$ cat config.mk
export PLATFORM = asap7
export DESIGN_NAME = reg_sequencer
export DESIGN_NICKNAME = d
export VERILOG_FILES = /design/src/rtl/reg_sequencer.sv
export SDC_FILE = /design/constraint.sdc
export NUM_CORES = 1
export LEC_CHECK = 0
export BUFFER_PORTS_ARGS = -buffer_cell BUFx2_ASAP7_75t_R
export CAP_MARGIN = 20
export CORE_MARGIN = 2
export CORE_UTILIZATION = 40
export CORNER = WC
export CTS_CLUSTER_DIAMETER = 30
export DETAILED_ROUTE_END_ITERATION = 16
export GPL_TIMING_DRIVEN = 1
export PLACE_DENSITY_LB_ADDON = 0.25
export RECOVER_POWER = 25
export SYNTH_ARGS = -nofsm -noshare
export SYNTH_HDL_FRONTEND = slang
export SYNTH_SLANG_ARGS = --single-unit
$ cat constraint.sdc
# times in ps, capacitances in fF
create_clock -name clock -period 430 [get_ports clock]
set_input_delay 0 -clock clock [delete_from_list [all_inputs] [get_ports clock]]
set_output_delay 0 -clock clock [all_outputs]
set_load 1 [all_outputs]
$ cat src/rtl/reg_sequencer.sv
// Multi-cycle control sequencer for the RegBlock datapath: FETCH/DECODE/EXEC/MEM/WB/HALT.
// Strobes are registered from the next state; only ir_write follows mem_ready within the cycle.
module reg_sequencer #(
  parameter int TIMEOUT = 15
) (
  input  logic        clock,
  input  logic        reset_n,
  input  logic [15:0] mem_rdata,
  input  logic        mem_ready,
  output logic        mem_req,
  output logic        mem_addr_sel,
  output logic        ir_write,
  output logic        pc_write,
  output logic        alu_go,
  output logic        mary_write,
  output logic        shelley_write,
  output logic        comp_write,
  output logic        ra_write,
  output logic [1:0]  mary_src,
  output logic [1:0]  shelley_src,
  output logic        ra_src,
  output logic        halted,
  output logic        bus_error,
  output logic [2:0]  state
);

  localparam int CW = $clog2(TIMEOUT + 1);

  typedef enum logic [2:0] {
    FETCH  = 3'd0,
    DECODE = 3'd1,
    EXEC   = 3'd2,
    MEM    = 3'd3,
    WB     = 3'd4,
    HALT   = 3'd5
  } state_t;

  state_t         cur, nxt;
  logic [3:0]     opcode, opc_nxt;
  logic [CW-1:0]  wait_cnt, cnt_nxt, cnt_inc;
  logic           err_nxt;
  logic [3:0]     wb_we;
  logic [1:0]     wb_msrc, wb_ssrc;
  logic           wb_rsrc;
  logic           unused_rdata;

  assign unused_rdata = ^mem_rdata[11:0];
  assign cnt_inc      = wait_cnt + 1'b1;
  assign state        = cur;
  // mem_req is low for the first FETCH cycle after reset, so nothing is accepted then
  assign ir_write     = (cur == FETCH) && mem_req && mem_ready;

  always_comb begin
    nxt     = cur;
    opc_nxt = opcode;
    cnt_nxt = wait_cnt;
    err_nxt = bus_error;
    case (cur)
      FETCH: begin
        if (mem_req) begin
          if (mem_ready) begin
            nxt     = DECODE;
            opc_nxt = mem_rdata[15:12];
          end else begin
            cnt_nxt = cnt_inc;
            if (cnt_inc == CW'(TIMEOUT)) begin
              nxt     = HALT;
              err_nxt = 1'b1;
            end
          end
        end
      end
      DECODE: begin
        cnt_nxt = '0;
        case (opcode)
          4'h1, 4'h5:              nxt = EXEC;
          4'h0, 4'h4, 4'h6:        nxt = MEM;
          4'h2, 4'h3, 4'h7, 4'h8:  nxt = WB;
          default:                 nxt = HALT;
        endcase
      end
      EXEC: nxt = WB;
      MEM: begin
        if (mem_ready) begin
          nxt = WB;
        end else begin
          cnt_nxt = cnt_inc;
          if (cnt_inc == CW'(TIMEOUT)) begin
            nxt     = HALT;
            err_nxt = 1'b1;
          end
        end
      end
      WB: begin
        nxt     = FETCH;
        cnt_nxt = '0;
      end
      HALT:    nxt = HALT;
      default: nxt = HALT;
    endcase
  end

  // Write-enable pattern {mary, shelley, comp, ra} and sources for the WB cycle
  always_comb begin
    wb_we   = 4'b0000;
    wb_msrc = 2'b00;
    wb_ssrc = 2'b00;
    wb_rsrc = 1'b0;
    case (opc_nxt)
      4'h0: wb_we = 4'b1000;
      4'h1: begin wb_we = 4'b1000; wb_msrc = 2'b01; end
      4'h2: begin wb_we = 4'b1000; wb_msrc = 2'b11; end
      4'h3: begin wb_we = 4'b0100; wb_ssrc = 2'b01; end
      4'h4: wb_we = 4'b0100;
      4'h5: wb_we = 4'b0010;
      4'h6: wb_we = 4'b0001;
      4'h7: begin wb_we = 4'b0001; wb_rsrc = 1'b1; end
      4'h8: begin wb_we = 4'b1100; wb_msrc = 2'b10; wb_ssrc = 2'b10; end
      default: wb_we = 4'b0000;
    endcase
  end

  always_ff @(posedge clock or negedge reset_n) begin
    if (!reset_n) begin
      cur           <= FETCH;
      opcode        <= 4'h0;
      wait_cnt      <= '0;
      bus_error     <= 1'b0;
      halted        <= 1'b0;
      mem_req       <= 1'b0;
      mem_addr_sel  <= 1'b0;
      pc_write      <= 1'b0;
      alu_go        <= 1'b0;
      mary_write    <= 1'b0;
      shelley_write <= 1'b0;
      comp_write    <= 1'b0;
      ra_write      <= 1'b0;
      mary_src      <= 2'b00;
      shelley_src   <= 2'b00;
      ra_src        <= 1'b0;
    end else begin
      cur          <= nxt;
      opcode       <= opc_nxt;
      wait_cnt     <= cnt_nxt;
      bus_error    <= err_nxt;
      halted       <= (nxt == HALT);
      mem_req      <= (nxt == FETCH) || (nxt == MEM);
      mem_addr_sel <= (nxt == MEM);
      pc_write     <= (nxt == WB);
      alu_go       <= (nxt == EXEC);
      if (nxt == WB) begin
        {mary_write, shelley_write, comp_write, ra_write} <= wb_we;
        mary_src    <= wb_msrc;
        shelley_src <= wb_ssrc;
        ra_src      <= wb_rsrc;
      end else begin
        {mary_write, shelley_write, comp_write, ra_write} <= 4'b0000;
        mary_src    <= 2'b00;
        shelley_src <= 2'b00;
        ra_src      <= 1'b0;
      end
    end
  end

endmodule

# Word-level counts from Yosys, hierarchy flattened
# Memories as Yosys holds them, arrays and structs flattened.
# Cells that the tools add are included.
[word_totals] reg_bits=26 rom_bits=48 word_cells=76 n_memories=1
[op_classes] n_addsub=1 n_eq_ne=18 n_mux=26 n_reduce_logical=14
[memory_table] memory="(name not given)" words=16 word_bits=3 rd=1 rd_ports_with_merged_regs=0 wr=0 line_no="75" rtl="case (opcode)"
[op_table] op="$mux 4" n=5
[op_table] op="$pmux 4 s5" n=1
[op_table] op="$eq 4x3->1 const B" n=4
[op_table] op="$pmux 3 s5" n=1
[op_table] op="$eq 3x2->1 const B" n=4
[op_table] op="$mux 3" n=4
[op_table] op="$pmux 4 s3" n=1
[op_table] op="$eq 3x3->1 const B" n=3
[op_table] op="$mux 1" n=9
[op_table] op="$eq 4x2->1 const B" n=2
[op_table] op="$eq 4x4->1 const B" n=2
[op_table] op="$logic_not 3->1" n=2
[op_table] op="$pmux 2 s3" n=1
[op_table] op="$reduce_or 2->1" n=3
[op_table] op="$add 4x1->4 const B" n=1
[op_table] op="$eq 4x1->1 const B" n=1
[op_table] op="$logic_not 4->1" n=1
[op_table] op="$mux 2" n=2
[op_table] op="$pmux 2 s2" n=1
[op_table] op="$reduce_and 2->1" n=2
[op_table] op="$eq 3x1->1 const B" n=1
[op_table] op="$reduce_bool 3->1" n=1
[op_table] op="$reduce_or 3->1" n=1
[op_table] op="$logic_and 1x1->1" n=2
[op_table] op="4 further kinds" n=4

# Longest topological paths before layout
# Gate-level depths: netlist of run 1.
[logic_depth] word_depth=8 depth_mapped=9 depth_no_buf=7

# Worst setup path after synthesis of run 1
# Ideal clock, no wire load.
[synth_path] path_type="reg2reg" start="register wait_cnt[1]" end="register comp_write" setup_ps=36.2 arrival_time_ps=400.2 required_time_ps=393.8 setup_slack_ps=-6.4 path_stages_with_launch=8 period_less_slack_ps=436.4 path_cell_list="DFFASRHQNx1 -> OR3x1 -> OR2x2 -> AND5x1 -> AOI21x1 -> AND3x1 -> BUFx6f -> AND4x1"
[synth_between] elab_chain_cells=8 elab_cells_between_ends=9 cone_classes="add/sub (1); eq/ne (2); mux (6)"
[synth_lines] element="start: declaration" line_no="40" rtl="logic [CW-1:0] wait_cnt, cnt_nxt, cnt_inc;"
[synth_lines] element="start signal: assignment" line_no="144" rtl="wait_cnt <= cnt_nxt;"
[synth_lines] element="$add 4x1->4 (*)" line_no="48" rtl="assign cnt_inc = wait_cnt + 1'b1;"
[synth_lines] element="$eq 4x4->1 (*)" line_no="66, 88"
[synth_lines] element="$mux 3 (*)" line_no="66, 88"
[synth_lines] element="$mux 3" line_no="61" rtl="if (mem_ready) begin"
[synth_lines] element="$mux 3" line_no="60" rtl="if (mem_req) begin"
[synth_lines] element="$pmux 3 s5 (*)" line_no="58" rtl="case (cur)"
[synth_lines] element="$eq 3x3->1 (*)" line_no="151" rtl="if (nxt == WB) begin"
[synth_lines] element="$mux 1 (*)" line_no="151"
[synth_lines] element="end signal: assignment" line_no="152" rtl="{mary_write, shelley_write, comp_write, ra_write} <= wb_we;"
[synth_lines] element="end: declaration" line_no="17" rtl="output logic comp_write,"
# Mark *: on every way between the ends. The rest lies on a longest branch, timed or not.
# A chain may end at the register's enable or synchronous reset.

# Worst setup path after layout of run 1
[layout_path] start="register cur[1], in the netlist state[1]" end="register shelley_write"
[layout_between] elab_chain_cells=6 elab_cells_between_ends=26 cone_classes="eq/ne (13); mux (8); reduce/logical (5)"
[layout_lines] element="start: declaration" line_no="38" rtl="state_t cur, nxt;"
[layout_lines] element="start signal: assignment" line_no="142" rtl="cur <= nxt;"
[layout_lines] element="$logic_not 3->1 (*)" line_no="58"
[layout_lines] element="$mux 4 (*)" line_no="58"
[layout_lines] element="named net opc_nxt[1]" line_no="39" rtl="logic [3:0] opcode, opc_nxt;"
[layout_lines] element="$eq 4x2->1 (tied with other cells)" line_no="109" rtl="case (opc_nxt)"
[layout_lines] element="$reduce_or 3->1 (no source line) or $reduce_or 2->1 (tied branches)"
[layout_lines] element="$pmux 4 s5 (*)" line_no="109"
[layout_lines] element="$mux 1 (*)" line_no="151"
[layout_lines] element="end signal: assignment" line_no="152"
[layout_lines] element="end: declaration" line_no="16" rtl="output logic shelley_write,"
# Mark *: on every way through the listed nets, which the timed path passes. The rest lies on a longest branch.

==> flow_summary.yaml, run 1 <==
timing:
  tightest_slew_ps: 174
  rsz0062_at_grt: "yes"
  finalHoldViolCount: 0
  skew_ps: 7.96
  setup_viol: 0
  period_needed_ps: 426
  timing.fmax_ghz: 2.35
  post-route-period-util_pct: 99.1
  slew_viol_final: 0
  slew_headroom_pct: 45.7
  final.setup.worst_slack_ps: 3.91
  setup_tns_ps: 0
worst_setup_path:
  path_depth: 7
  cp-startpoint: "state[1]$_DFF_PN0_"
  worstSetupPathType: "reg2reg"
  arrival_ps: 478
  max_stage_delay_ps: 124
  crit_path_start_kind: "flop"
  cp_slowest_cell: "DFFASRHQNx1"
  ff2ff_path_depth: 7
  rrSetupSlack_ps: 4
  cp-endpoint: "shelley_write$_DFF_PN0_"
  r2r-start: "state[1]$_DFF_PN0_"
  worst-path-buf-inv: 2
  crit_path_end_kind: "flop"
  cp_top_family: "simple AND/OR/NAND/NOR gates"
  worstPathRequired_ps: 482
  r2r_end: "shelley_write$_DFF_PN0_"
  crit_path_cell_trace: "NAND2x2, OR4x1, BUFx6f, AO21x2, INVx3, AND3x1, OA21x2"
  path_max_fanout: 6
global_routing:
  grt_pass1_wl_um: 656
  grt_use_m2_pct: 8.09
  grt_util_m4_pct: 1.15
  grt_pass1_vias: 1460
  grt_remaining_overflow: 0
  grtUsageTotal_pct: 3.99
  use_m3_pct: 8.76
  busiest_layer: "M3"
  grt_max_degree: 27
logic_synthesis:
  synth_top_area_share_pct: 47.1
  yosysMostFrequentCell: "INVx1"
  syn_avg_cell_area_um2: 0.138
  ys.flop_type: "DFFASRHQNx1"
  yosys.cell_types.count: 29
  ys_top_cells_by_area: "DFFASRHQNx1 47%, OA21x2 6.3%, INVx1 5.9%, AND3x1 5.4%, AO21x1 3.8%"
  async_reset_ff_share_pct: 100
  synth_top_cell_by_area: "DFFASRHQNx1"
  synthTopCellsByCount: "28 x INVx1, 26 x DFFASRHQNx1, 13 x AND3x1, 13 x OA21x2"
  ys_ff_latch: 26
  synth_warnings: 1
  syn_area_um2: 20.9
  syn_inst: 151
  yosysSeqAreaShare_pct: 47.1
floorplan:
  core_um2: 50.0
  rows: 26
  die_h_um: 11.2
  io_pins: 38
  start_util_pct: 41.8
  fp.dieArea_um2: 126
  dieWidth_um: 11.2
finish:
  diodes: 0
  multi_input_area_um2: 8.97
  final-seq-area_um2: 9.86
  final_area_um2: 28.5
  nets: 262
  area_growth_pct: 36.5
  drive_gt1_share_pct: 47.5
  n_fill_cell: 291
clocking:
  cts_buffers: 3
  cts.clk_slew.worst_paths_ps: 69
  cts_tree: "built"
  cts_root_buf: "BUFx2"
  cts_buffer_depth: 2
  cts_num_sinks: 26
  h-tree-depth: 1
  clk_latency_ps: 76
drt:
  viasPerCell: 5.27
  vias: 1549
  ant_nets: 0
  dr.first_iter.drc_count: 41
  post_drt_wl_per_cell_um: 1.38
  drc: 0
  dr.pass1.iters: 2
  wirelength_um: 405
place:
  gp_congestion: 0.548
  portBuffers: 25
  hpwlAfterDp_um: 324
  post_dp_cell_area_um2: 26.7
  dpl_worst_slack_ps: -14.1
pwr:
  peakVddDrop_uv: 971
  power.density_mw_per_mm2: 2640
  leakagePower_nw: 344
status:
  status: "finished clean"
worst_hold_path:
  hold_path_class: "in2reg"
  min_from: "mem_rdata[14]"
run:
  cap_violations: 0
==> cell type report <==
cell class,count,share of cell area [%]
clock buffer,4,1.38
inverter,33,5.57
multi-input combinational,85,31.4
sequential,26,34.5
tap,52,5.31
tie,26,3.98
timing repair buffer,68,17.8
==> tightest hold or removal path, stage by stage <==
cell and delay (ps):
BUFx2 23, BUFx2 33, BUFx2 30, OA21x2 34
==> where the power goes <==
part | total, mW | switching [mW] | internal (mW)
clock network | 0.0286 | 0.0168 | 0.0118
logic | 0.0104 | 0.00586 | 0.00428
registers | 0.0362 | 0.000413 | 0.0358
total | 0.0753 | 0.0231 | 0.0518
==> state kept, by name, indices dropped and copies added (netlist names) <==
| register | cells |
|---|---|
| alu_go | 1 |
| bus_error | 1 |
| comp_write | 1 |
| halted | 1 |
| mary_src | 2 |
| mary_write | 1 |
| mem_addr_sel | 1 |
| mem_req | 1 |
| opcode | 4 |
| pc_write | 1 |
| ra_src | 1 |
| ra_write | 1 |
| shelley_src | 2 |
| shelley_write | 1 |
| state | 3 |
| wait_cnt | 4 |
==> layer usage <==
metal | vias to the layer above | wire [µm] | part of all wire [%]
M1 | 638 | - | -
M2 | 832 | 156 | 39
M3 | 59 | 211 | 52
M4 | 20 | 23 | 5.7
M5 | 0 | 14 | 3.5
M6 | 0 | 0 | 0
M7 | - | 0 | 0
==> cell usage in the layout, fill, tap and decap left out, types with 3 or more instances in the layout <==
cell type	synthesis	final
AND2x2	6	6
AND3x1	13	11
AND4x1	4	4
AO21x1	9	7
AO21x2	1	3
AOI21x1	3	3
BUFx2	0	66
BUFx3	0	4
DFFASRHQNx1	26	26
INVx1	28	28
NAND2x1	5	5
NOR2x1	9	8
OA21x2	13	13
OAI21x1	4	4
OR2x2	3	3
OR3x1	3	3
TIEHIx1	1	26
==> cell families (layout without fill, tap and decap cells) <==
logic type	after synthesis	count (layout)	synth area share, %
xor+xnor	4	4	3.07
compound gates	32	32	15.9
buf+inv	39	105	11.6
other cells	1	26	0.209
simple gates	49	49	22.0
flops	26	26	47.1
==> worst min-delay path by stage <==
| stage | end | slack [ps] | cells after the start |
|---|---|---|---|
| finish | opcode[2]$_DFF_PN0_ | 7 | 4 |
| global route | opcode[2]$_DFF_PN0_ | 3 | 4 |
| CTS | opcode[3]$_DFF_PN0_ | 0.2 | 4 |
| detailed placement | shelley_write$_DFF_PN0_ | 41 | 1 |
| global placement | shelley_src[0]$_DFF_PN0_ | 39 | 1 |
| floorplan | alu_go$_DFF_PN0_ | -28 | 0 |
==> per-stage QoR <==
stage	hold WS, ps	std cells	util (%)	total power, mW
3_3_place_gp	38.6	274	53.3	0.0460
3_5_place_dp	40.9	274	53.3	0.0461
2_1_floorplan	-28.2	176	-	0.0429
4_1_cts	0.222	290	56.2	0.0755
6_report	7.22	294	57.1	0.0753
5_1_grt	3.03	294	57.1	0.0783
==> what timing repair did <==
action                                 CTS  global route
cloned                                   0             0
endpoints found under the hold margin   35             2
setup endpoints to repair                9             8
pin swaps                                2             5
hold buffers                             9             2
setup buffers                            3             2
resized for setup                        3             5
Power figures use the tool's default switching activity.
==> run 2, diff against run 1 <==
--- a/config.mk
+++ b/config.mk
@@ -7,7 +7,6 @@
 export LEC_CHECK = 0
 export BUFFER_PORTS_ARGS = -buffer_cell BUFx2_ASAP7_75t_R
 export CAP_MARGIN = 20
-export CORE_MARGIN = 2
 export CORE_UTILIZATION = 40
 export CORNER = WC
 export CTS_CLUSTER_DIAMETER = 30
==> flow_summary.yaml, run 2 (synthesis results as in run 1) <==
floorplan:
  rows: 26
  die_h_um: 9.23
  start_util_pct: 41.5
  fp.dieArea_um2: 85.2
  io_pins: 38
  dieWidth_um: 9.23
  core_um2: 50.4
drt:
  dr.pass1.iters: 4
  viasPerCell: 5.30
  m3_length_um: 201
  post_drt_wl_per_cell_um: 1.25
  wirelength_um: 380
  drc: 0
  vias: 1606
  dr.first_iter.drc_count: 38
  m4WireLength_um: 28
  wl_m2_um: 136
  ant_nets: 0
pwr:
  leakagePower_nw: 366
  power.density_mw_per_mm2: 2410
  power_mw: 0.0707
  peakVddDrop_uv: 963
place:
  post_dp_cell_area_um2: 27.4
  gp_congestion: 0.526
  portBuffers: 25
  hpwlAfterDp_um: 294
  dp_cells: 282
  dpl_worst_slack_ps: -8.40
finish:
  nets: 271
  diodes: 0
  multi_input_area_um2: 9.05
  final-seq-area_um2: 9.86
  mostFrequentLayoutCells: "70 x BUFx2, 27 x INVx1, 26 x DFFASRHQNx1, 26 x TIEHIx1, 13 x OA21x2"
  area_growth_pct: 40.2
  final_cells: 303
  n_fill_cell: 290
  drive_gt1_share_pct: 49.4
  final_util_pct: 58.1
  mostFrequentLayoutCell: "BUFx2"
  final_area_um2: 29.3
timing:
  post-route-period-util_pct: 101
  rsz0062_at_grt: "yes"
  tightest_slew_ps: 172
  slew_headroom_pct: 46.4
  finalHoldViolCount: 0
  slew_viol_final: 0
  final.setup.worst_slack_ps: -5.19
  timing.fmax_ghz: 2.30
  skew_ps: 7.86
  setup_viol: 9
  period_needed_ps: 435
clocking:
  cts.clk_slew.worst_paths_ps: 68
  h-tree-depth: 1
  cts_num_sinks: 26
  clk_latency_ps: 75
  cts_tree: "built"
  cts_buffers: 3
  cts_buffer_depth: 2
  cts_root_buf: "BUFx2"
status:
  status: "finished with violations"
  violations: "setup timing"
global_routing:
  grt_pass1_vias: 1450
  grt_pass1_wl_um: 628
  grtUsageTotal_pct: 5.57
  grt_remaining_overflow: 0
  grt_max_degree: 27
worst_hold_path:
  hold_path_class: "in2reg"
worst_setup_path:
  arrival_ps: 486
  crit_path_end_kind: "flop"
  path_max_fanout: 6
  worstSetupPathType: "reg2reg"
  crit_path_start_kind: "flop"
  worstPathRequired_ps: 481
run:
  cap_violations: 0
run 2: per-stage QoR:
stage          hold WS [ps]  TNS, ps
4_1_cts                1.70    -28.1
6_report               8.50    -20.8
2_1_floorplan         -28.2    -3.32
3_3_place_gp           40.7    -29.4
5_1_grt                3.85    -86.2
3_5_place_dp           38.8    -26.1
run 2: path summary, 6_finish.rpt:
path | start | to | slack, ps | cells past startpoint
max reg2reg | state[0]$_DFF_PN0_ | shelley_write$_DFF_PN0_ | -5 | 7
min reg2reg | bus_error$_DFFE_PN0P_ | bus_error$_DFFE_PN0P_ | 80 | 1
min | mem_rdata[14] | opcode[2]$_DFF_PN0_ | 9 | 4
min in group asynchronous | reset_n | bus_error$_DFFE_PN0P_ | 9 | 4
max | state[0]$_DFF_PN0_ | shelley_write$_DFF_PN0_ | -5 | 7
max in group asynchronous | reset_n | opcode[1]$_DFF_PN0_ | 374 | 4
run 2: area by class of cell:
| class | instances | share of cell area, % |
|---|---|---|
| clock buffers | 3 | 0.746 |
| clock inverters | 1 | 0.249 |
| inverters | 33 | 5.47 |
| multi-input cells | 86 | 30.9 |
| flip-flops and latches | 26 | 33.6 |
| well taps | 52 | 5.17 |
| tie cells | 26 | 3.88 |
| repair buffers | 76 | 20.0 |
run 2: critical path: stages, from the launching register on:
cell and delay (ps):
DFFASRHQNx1 127, NAND2x2 22, OR4x1 71, BUFx6f 38, AO21x2 51, INVx3 21
AND3x1 44, OA21x2 36
run 2: routing by layer:
| metal | GRT usage, % | part of all wire [%] | up-vias |
|---|---|---|---|
| M6 | 0 | 0 | 0 |
| M2 | 12.1 | 36 | 856 |
| M7 | 0 | 0 | - |
| M3 | 11.6 | 53 | 70 |
| M1 | - | - | 658 |
| M5 | 1.69 | 3.2 | 0 |
| M4 | 1.66 | 7.4 | 22 |
run 2: power by group:
group          total [mW]  internal [mW]  switching (mW)
sequential         0.0363         0.0358        0.000438
clock              0.0234        0.00654          0.0169
combinational      0.0110        0.00474         0.00596
total              0.0707         0.0471          0.0233
run 2: repair_timing:
action / in CTS / in global routing
hold buffers: 9 / 1
pin swaps: 4 / 11
setup buffers: 2 / 3
gates resized for setup: 1 / 10
gates cloned: 1 / 1
endpoints found under the setup margin: 10 / 9
hold endpoints to repair: 32 / 1
==> run 3, diff against run 2 <==
--- a/config.mk
+++ b/config.mk
@@ -5,12 +5,12 @@
 export SDC_FILE = /design/constraint.sdc
 export NUM_CORES = 1
 export LEC_CHECK = 0
-export BUFFER_PORTS_ARGS = -buffer_cell BUFx2_ASAP7_75t_R
 export CAP_MARGIN = 20
 export CORE_UTILIZATION = 40
 export CORNER = WC
 export CTS_CLUSTER_DIAMETER = 30
 export DETAILED_ROUTE_END_ITERATION = 16
+export DONT_BUFFER_PORTS = 1
 export GPL_TIMING_DRIVEN = 1
 export PLACE_DENSITY_LB_ADDON = 0.25
 export RECOVER_POWER = 25
==> flow_summary.yaml, run 3 (synthesis results as in run 1) <==
timing:
  period_needed_ps: 437
  worst_hold_slack_ps: 5.33
  rsz0062_at_grt: "yes"
  skew_ps: 8.22
  finalHoldViolCount: 0
  slew_headroom_pct: 45.6
  final.setup.worst_slack_ps: -6.63
  slew_viol_final: 0
  timing.fmax_ghz: 2.29
  tightest_slew_ps: 174
  post-route-period-util_pct: 102
  setup_viol: 8
floorplan:
  io_pins: 38
  die_h_um: 9.23
  rows: 26
  core_um2: 50.4
  fp.dieArea_um2: 85.2
  start_util_pct: 41.5
  dieWidth_um: 9.23
worst_hold_path:
  hold_path_depth: 4
  worstHoldEndpoint: "opcode[2]$_DFF_PN0_"
  hold_path_class: "in2reg"
  min_from: "mem_rdata[14]"
finish:
  mostFrequentLayoutCells: "53 x BUFx2, 28 x INVx1, 26 x DFFASRHQNx1, 26 x TIEHIx1, 13 x OA21x2"
  area_growth_pct: 35.5
  final_area_um2: 28.3
  nets: 256
  multi_input_area_um2: 9.08
  drive_gt1_share_pct: 44.9
  final_util_pct: 56.2
  n_fill_cell: 270
  mostFrequentLayoutCell: "BUFx2"
  diodes: 0
  final-seq-area_um2: 9.86
clocking:
  cts_num_sinks: 26
  h-tree-depth: 1
  cts.clk_slew.worst_paths_ps: 67
  cts_buffer_depth: 2
  clk_latency_ps: 74
  cts_root_buf: "BUFx2"
  cts_buffers: 3
  cts_tree: "built"
pwr:
  power.density_mw_per_mm2: 2640
  clockPowerShare_pct: 37.3
  switching_share_pct: 29.9
  peakVddDrop_uv: 1150
  switchingPower_mw: 0.0224
  p_comb_share_pct: 14.3
  leakagePower_nw: 339
  p_int_mw: 0.0522
  seqPwrFrac_pct: 48.4
global_routing:
  grt_max_degree: 27
  grtUsageTotal_pct: 5.58
  grt_pass1_wl_um: 628
  grt_pass1_vias: 1469
  grt_remaining_overflow: 0
drt:
  viasPerCell: 5.34
  ant_nets: 0
  post_drt_wl_per_cell_um: 1.34
  dr.first_iter.drc_count: 20
  top_layer_used: "M5"
  dr.pass1.iters: 2
  wirelength_um: 387
  vias: 1538
  drc: 0
  m3_length_um: 205
  wl_m2_um: 144
  m4WireLength_um: 19
status:
  violations: "setup timing"
  status: "finished with violations"
worst_setup_path:
  r2r-start: "state[0]$_DFF_PN0_"
  r2r_end: "shelley_write$_DFF_PN0_"
  worstPathRequired_ps: 479
  path_max_fanout: 9
  worstSetupPathType: "reg2reg"
  crit_path_end_kind: "flop"
  ff2ff_path_depth: 8
  rrSetupSlack_ps: -7
  crit_path_start_kind: "flop"
  arrival_ps: 485
  cp-startpoint: "state[0]$_DFF_PN0_"
place:
  portBuffers: 0
  post_dp_cell_area_um2: 25.2
  hpwlAfterDp_um: 297
  gp_congestion: 0.535
run:
  cap_violations: 0
[run 3: power groups by stage]
stage                     combinational, mW  sequential, mW  clock (mW)
final                                0.0107          0.0363      0.0280
after global routing                 0.0113          0.0363      0.0294
after CTS                            0.0104          0.0363      0.0282
after detailed placement            0.00678          0.0375           0
after global placement              0.00676          0.0375           0
after floorplan                     0.00532          0.0376           0
[run 3: what timing repair did]
action,CTS,global route
cloned,0,1
setup endpoints to repair,10,13
setup buffers,6,4
gates resized for setup,4,7
endpoints found under the hold margin,41,1
pin swaps,1,3
hold buffers,19,1
[run 3: through the flow]
step | TNS (ps) | std cells | setup slack (ps) | total power [mW]
6_report | -39.1 | 288 | -6.63 | 0.0749
5_1_grt | -145 | 288 | -22.3 | 0.0770
4_1_cts | -38.3 | 282 | -6.90 | 0.0749
3_5_place_dp | -198 | 253 | -28.4 | 0.0443
3_3_place_gp | -99.4 | 253 | -18.9 | 0.0442
2_1_floorplan | -3.32 | 176 | -1.68 | 0.0429
[run 3: worst max path at each step]
stage                               to  slack [ps]  depth (start not counted)
2_1_floorplan     comp_write$_DFF_PN0_          -2                          7
3_3_place_gp      comp_write$_DFF_PN0_         -19                          6
3_5_place_dp          ra_src$_DFF_PN0_         -28                          6
4_1_cts           comp_write$_DFF_PN0_          -7                          7
5_1_grt          mary_src[0]$_DFF_PN0_         -22                          9
6_report       shelley_write$_DFF_PN0_          -7                          8
[run 3: layout make-up]
| type | instances | area share [%] |
|---|---|---|
| Tie cell | 26 | 4.01 |
| Inverter | 33 | 5.61 |
| Sequential cell | 26 | 34.8 |
| Tap cell | 52 | 5.35 |
| Timing Repair Buffer | 61 | 16.8 |
| Clock buffer | 4 | 1.39 |
| Multi-Input combinational cell | 86 | 32.1 |
[run 3: metal layers]
layer  vias up  track usage [%]
M7           -                0
M6           0                0
M5           0             2.04
M4          20             1.52
M3          58             12.0
M2         832             11.5
M1         628                -
[run 3: worst max-delay path: stages, from the launching register on]
cell and delay (ps):
DFFASRHQNx1 112, BUFx3 39, NAND2x2 13, OR4x1 63, BUFx6f 36, AO21x2 51, INVx3 21, AND3x1 41
OA21x2 34
